--- src/rtl/board_io_ctrl.sv ---
// board_io_ctrl: synchronised switches, debounced buttons with press pulses, and a
// four-mode LED display (switch mirror, press counter, blink, rotator).
module board_io_ctrl #(
  parameter int N_BTN           = 5,
  parameter int N_SW            = 16,
  parameter int N_LED           = 8,
  parameter int DEBOUNCE_CYCLES = 1000000,
  parameter int BLINK_DIV       = 25000000
) (
  input  logic             clk,
  input  logic             rst,
  input  logic [N_BTN-1:0] btn,
  input  logic [N_SW-1:0]  sw,
  output logic [N_LED-1:0] led,
  output logic [N_BTN-1:0] btn_db,
  output logic [N_BTN-1:0] btn_press,
  output logic [N_SW-1:0]  sw_sync,
  output logic [1:0]       mode
);
  localparam int CW = $clog2(DEBOUNCE_CYCLES + 1);
  localparam int DW = $clog2(BLINK_DIV);
  logic [N_BTN-1:0] btn_s1_q, btn_s2_q, btn_db_q, btn_db_d, btn_press_q, btn_press_d;
  logic [CW-1:0]    cnt_q [N_BTN];
  logic [CW-1:0]    cnt_d [N_BTN];
  logic [N_SW-1:0]  sw_s1_q, sw_sync_q;
  logic [DW-1:0]    div_q;
  logic [N_LED-1:0] press_cnt_q, press_cnt_d, rot_q, led_q, led_d;
  logic             blink_q, tick;
  assign mode = sw_sync_q[N_SW-1 -: 2];
  assign tick = div_q == DW'(BLINK_DIV - 1);
  assign press_cnt_d = btn_press_q[1] ? '0 : btn_press_q[0] ? press_cnt_q + N_LED'(1) : press_cnt_q;
  assign led_d = mode == 2'b00 ? sw_sync_q[N_LED-1:0] :
                 mode == 2'b01 ? press_cnt_q :
                 mode == 2'b10 ? {N_LED{blink_q}} : rot_q;
  // Any cycle where the synced level matches the accepted level restarts the count.
  always_comb begin
    btn_db_d    = btn_db_q;
    btn_press_d = '0;
    for (int i = 0; i < N_BTN; i++) begin
      cnt_d[i] = '0;
      if (btn_s2_q[i] != btn_db_q[i]) begin
        if (cnt_q[i] == CW'(DEBOUNCE_CYCLES - 1)) begin
          btn_db_d[i]    = btn_s2_q[i];
          btn_press_d[i] = btn_s2_q[i];
        end else begin
          cnt_d[i] = cnt_q[i] + CW'(1);
        end
      end
    end
  end
  always_ff @(posedge clk) begin
    if (rst) begin
      btn_s1_q    <= '0;
      btn_s2_q    <= '0;
      btn_db_q    <= '0;
      btn_press_q <= '0;
      cnt_q       <= '{default: '0};
      sw_s1_q     <= '0;
      sw_sync_q   <= '0;
      div_q       <= '0;
      press_cnt_q <= '0;
      rot_q       <= N_LED'(1);
      blink_q     <= 1'b0;
      led_q       <= '0;
    end else begin
      btn_s1_q    <= btn;
      btn_s2_q    <= btn_s1_q;
      btn_db_q    <= btn_db_d;
      btn_press_q <= btn_press_d;
      cnt_q       <= cnt_d;
      sw_s1_q     <= sw;
      sw_sync_q   <= sw_s1_q;
      div_q       <= tick ? '0 : div_q + DW'(1);
      press_cnt_q <= press_cnt_d;
      led_q       <= led_d;
      if (tick) begin
        blink_q <= ~blink_q;
        rot_q   <= {rot_q[N_LED-2:0], rot_q[N_LED-1]};
      end
    end
  end
  assign led       = led_q;
  assign btn_db    = btn_db_q;
  assign btn_press = btn_press_q;
  assign sw_sync   = sw_sync_q;
endmodule

--- config.mk ---
export PLATFORM = asap7
export DESIGN_NAME = board_io_ctrl
export DESIGN_NICKNAME = d
export VERILOG_FILES = /design/src/rtl/board_io_ctrl.sv
export SDC_FILE = /design/constraint.sdc
export NUM_CORES = 1
export LEC_CHECK = 0
export BUFFER_PORTS_ARGS = -buffer_cell BUFx2_ASAP7_75t_R
export CORE_ASPECT_RATIO = 1.2
export CORE_MARGIN = 1
export CORE_UTILIZATION = 29
export CORNER = BC
export CTS_CLUSTER_DIAMETER = 15
export CTS_CLUSTER_SIZE = 24
export DETAILED_ROUTE_END_ITERATION = 6
export HOLD_SLACK_MARGIN = 8.0
export SYNTH_ARGS = -nofsm -noshare
export SYNTH_HDL_FRONTEND = slang
export SYNTH_SLANG_ARGS = --single-unit
--- constraint.sdc ---
# times in ps, capacitances in fF
create_clock -name clk -period 402 [get_ports clk]
set_input_delay 100.5 -clock clk [delete_from_list [all_inputs] [get_ports clk]]
set_output_delay 100.5 -clock clk [all_outputs]
set_load 5 [all_outputs]
==> out/results.tsv <==
stage	metric	value	unit
clock_tree	htreeDepth	1	
drt	drc	0	
drt	detail_route.vias_per_cell	6.61	
global_route	grt_pass1_vias	6747	
sta	final.period_utilization	0.772	
clock_tree	cts_tree	built	
sta	layout_setup_ws	91.6	ps
sta	finalHoldViolations	0	
power	power.leakage	78.2	nW
final_layout	postLayoutCellArea	129	um2
synthesis	synth_warnings	1	
global_route	grt_overflow_total	0	
critical_path	crit_type	flop to output port	
critical_path	crit_slowest_cell	DFFHQNx1	
synthesis	synth-seq-cells	202	
synthesis	synth_adder_area_share	0	
outcome	outcome	finished, final reports clean	
critical_path	critical_path.startpoint	sw_sync[14]	
sta	drv_slew	0	
sta	layout_min_cycle_time	310	ps
global_route	grtUsageTotal	0.0470	
sta	fin_worst_skew	6.17	ps
critical_path	timing.critical_path.max_delay_family	buffers and inverters	
floorplan	initial_core_util	0.294	
synthesis	combinational_family_with_the_most_area_after_synthesis	simple AND/OR/NAND/NOR gates	
clock_tree	cts.sinks	202	
final_layout	finish.utilization	0.322	
critical_path	crit_path_start_kind	flop	
synthesis	post_synth_net_total	876	
hold_path	hold_depth	1	
critical_path	worst_setup_path_end_kind	output port	
critical_path	worstPathCellList	INVx1 -> BUFx2	
placement	dp_hpwl	1370	um
critical_path	crit_required	302	ps
global_route	grt_pass1_wl	3160	um
critical_path	cp.buffers_inverters	2	
critical_path	rr_endpoint	cnt_q[98]	
sta	grt_setup_unrepaired	no	
sta	setup_tns	0	ps
power	ir_drop	3.26	mV
final_layout	drive_gt1_frac	0.270	
clock_tree	clk-insertion-delay-late	62	ps
hold_path	timing.hold.worst.class	flop to flop	
sta	setup_viol	0	
sta	max_slew_margin	0.648	
floorplan	floorplan.die.height	24.1	um
critical_path	worst_reg2reg_path_startpoint	cnt_q[90]	
synthesis	synth_async_sr_flop_share	0	
clock_tree	clock_transition_at_the_registers_of_the_reported_paths	17	ps
synthesis	netlist-cell-type-count	28	
clock_tree	ctsResizeCount	0	
clock_tree	tritoncts.num_buffers	12	
floorplan	horizontal_die_dimension	20.4	um
drt	first_pass_iters	4	
final_layout	areaGrowthSynthToFinish	9.33	%
run	maxCapViolations	0	
synthesis	ys_top_cells_by_area	DFFHQNx1, AND3x1, NAND2x1	
floorplan	coreArea	403	um2
drt	detail_route.wl_per_cell	1.80	um
synthesis	yosys.area.top_type_share	0.497	
critical_path	crit_arrival	210	ps
critical_path	ff2ff_setup_slack	147	ps
synthesis	netlist_area	118	um2
power	power_per_cell_area	10400	nW/um2
placement	gp_congestion	0.521	
synthesis	area_share_of_and_or_nand_nor_cells_after_synthesis	0.340	
synthesis	mean_instance_size_in_the_synthesized_netlist	0.139	um2
hold_path	hold_path_end	sw_sync[8]	
critical_path	ff2ff_path_depth	5	
drt	total_routed_length	1910	um
final_layout	diodes	0	
hold_path	holdCritStartpoint	sw_s1_q[8]	
sta	fmax	3220	MHz
final_layout	nets	922	
synthesis	predominant_post_synthesis_flop_cell	DFFHQNx1	
synthesis	synth_largest_area_cell	DFFHQNx1	
sta	hold_ws	27.8	ps
clock_tree	clk_root_buffer_cell	BUFx8	
sta	least_margin_pin_slew	113	ps
critical_path	critPathMaxFanout	17	
placement	dpl_cell_area	125	um2
placement	port_buffers	58	
synthesis	yosysMostFrequentCell	DFFHQNx1	
clock_tree	post-cts-setup-buffer-count	0	
synthesis	synthCells	853	
synthesis	synthTopCellsByCount	DFFHQNx1, AND3x1, NAND2x1	
drt	count_of_vias_placed_by_the_detailed_router	7010	
clock_tree	cts_hold_bufs	0	
clock_tree	cts.path.max_buffers	3	
floorplan	die_area	494	um2
placement	dpl_worst_slack	101	ps
floorplan	ioPinCount	59	
floorplan	placement_rows	81	
synthesis	synth_compound_area_frac	0.0689	
critical_path	timing.critical_path.slowest_cell_delay	72	ps
synthesis	synth_seq_area_share	0.497	
final_layout	n_fill_cell	1800	
synthesis	synth_xor_area_frac	0.0475	
drt	drtAntennaViolNets	0	
drt	dr.first_iter.drc_count	141	
global_route	largest_net_degree_at_the_start_of_global_routing	43	
power by group:
| part | internal, mW | switching (mW) |
|---|---|---|
| Sequential | 0.766 | 0.00754 |
| Clock | 0.265 | 0.260 |
| Combinational | 0.0229 | 0.0270 |
| Total | 1.05 | 0.295 |
metrics by stage:
stage | cells | power (mW)
4_1_cts | 1061 | 1.36
3_5_place_dp | 1047 | 0.850
6_report | 1061 | 1.35
5_1_grt | 1061 | 1.38
3_3_place_gp | 1047 | 0.849
2_1_floorplan | 853 | 0.836
final cells by class:
type                            count  area [um2]  share of cell area
Sequential cell                   202        58.9               0.455
Multi-Input combinational cell    548        54.1               0.418
Tap cell                          162        4.72              0.0365
Timing Repair Buffer               60        4.40              0.0340
Clock buffer                       13        3.73              0.0288
Inverter                           75        3.28              0.0253
Clock inverter                      1       0.379             0.00293
flip-flops by register name (all words and copies together) (netlist names):
| name | count |
|---|---|
| led | 8 |
| cnt_q | 100 |
| btn_press | 5 |
| sw_sync | 16 |
| div_q | 25 |
| blink_q | 1 |
| btn_s2_q | 5 |
| btn_s1_q | 5 |
| press_cnt_q | 8 |
| sw_s1_q | 16 |
| btn_db | 5 |
| rot_q | 8 |
metal layers:
metal	GRT usage	wire, um	vias to the layer above
M6	0	0	0
M5	0.0111	48	0
M4	0.0119	115	44
M7	0	0	-
M3	0.0922	896	203
M2	0.115	845	3800
M1	-	-	2963
worst max path at each step:
stage                  endpoint  slack [ps]  cells past startpoint
finish              sw_sync[14]          92                      2
global route        sw_sync[14]          80                      2
CTS                 sw_sync[14]          87                      2
detailed placement    cnt_q[98]         101                      4
global placement      cnt_q[98]         102                      4
floorplan             cnt_q[37]         172                      7
layout by cell type, fill, tap and decap left out:
master,instances
INVx1,75
NOR2x1,29
AND2x2,56
AO21x1,1
AND4x1,10
OR3x1,69
XOR2x2,29
XNOR2x1,1
XNOR2x2,5
AND5x1,1
OAI21x1,31
AND3x1,102
OR3x2,1
NAND2x1,79
BUFx16f,10
OR5x1,20
OA211x2,27
BUFx3,2
AOI211x1,4
BUFx2,58
CKINVDCx11,1
NOR3x1,1
BUFx8,3
AND3x2,1
OR2x2,43
OA21x2,6
DFFHQNx1,202
OR4x1,30
AND2x4,1
NAND3x1,1
logic make-up (layout without fill, tap and decap cells):
kind of cell	after synthesis	count (layout)
XOR/XNOR	35	35
AO/OA/AOI/OAI	69	69
flip-flops	202	202
buffers and inverters	103	149
AND/OR/NAND/NOR	444	444
Power figures use the tool's default switching activity.
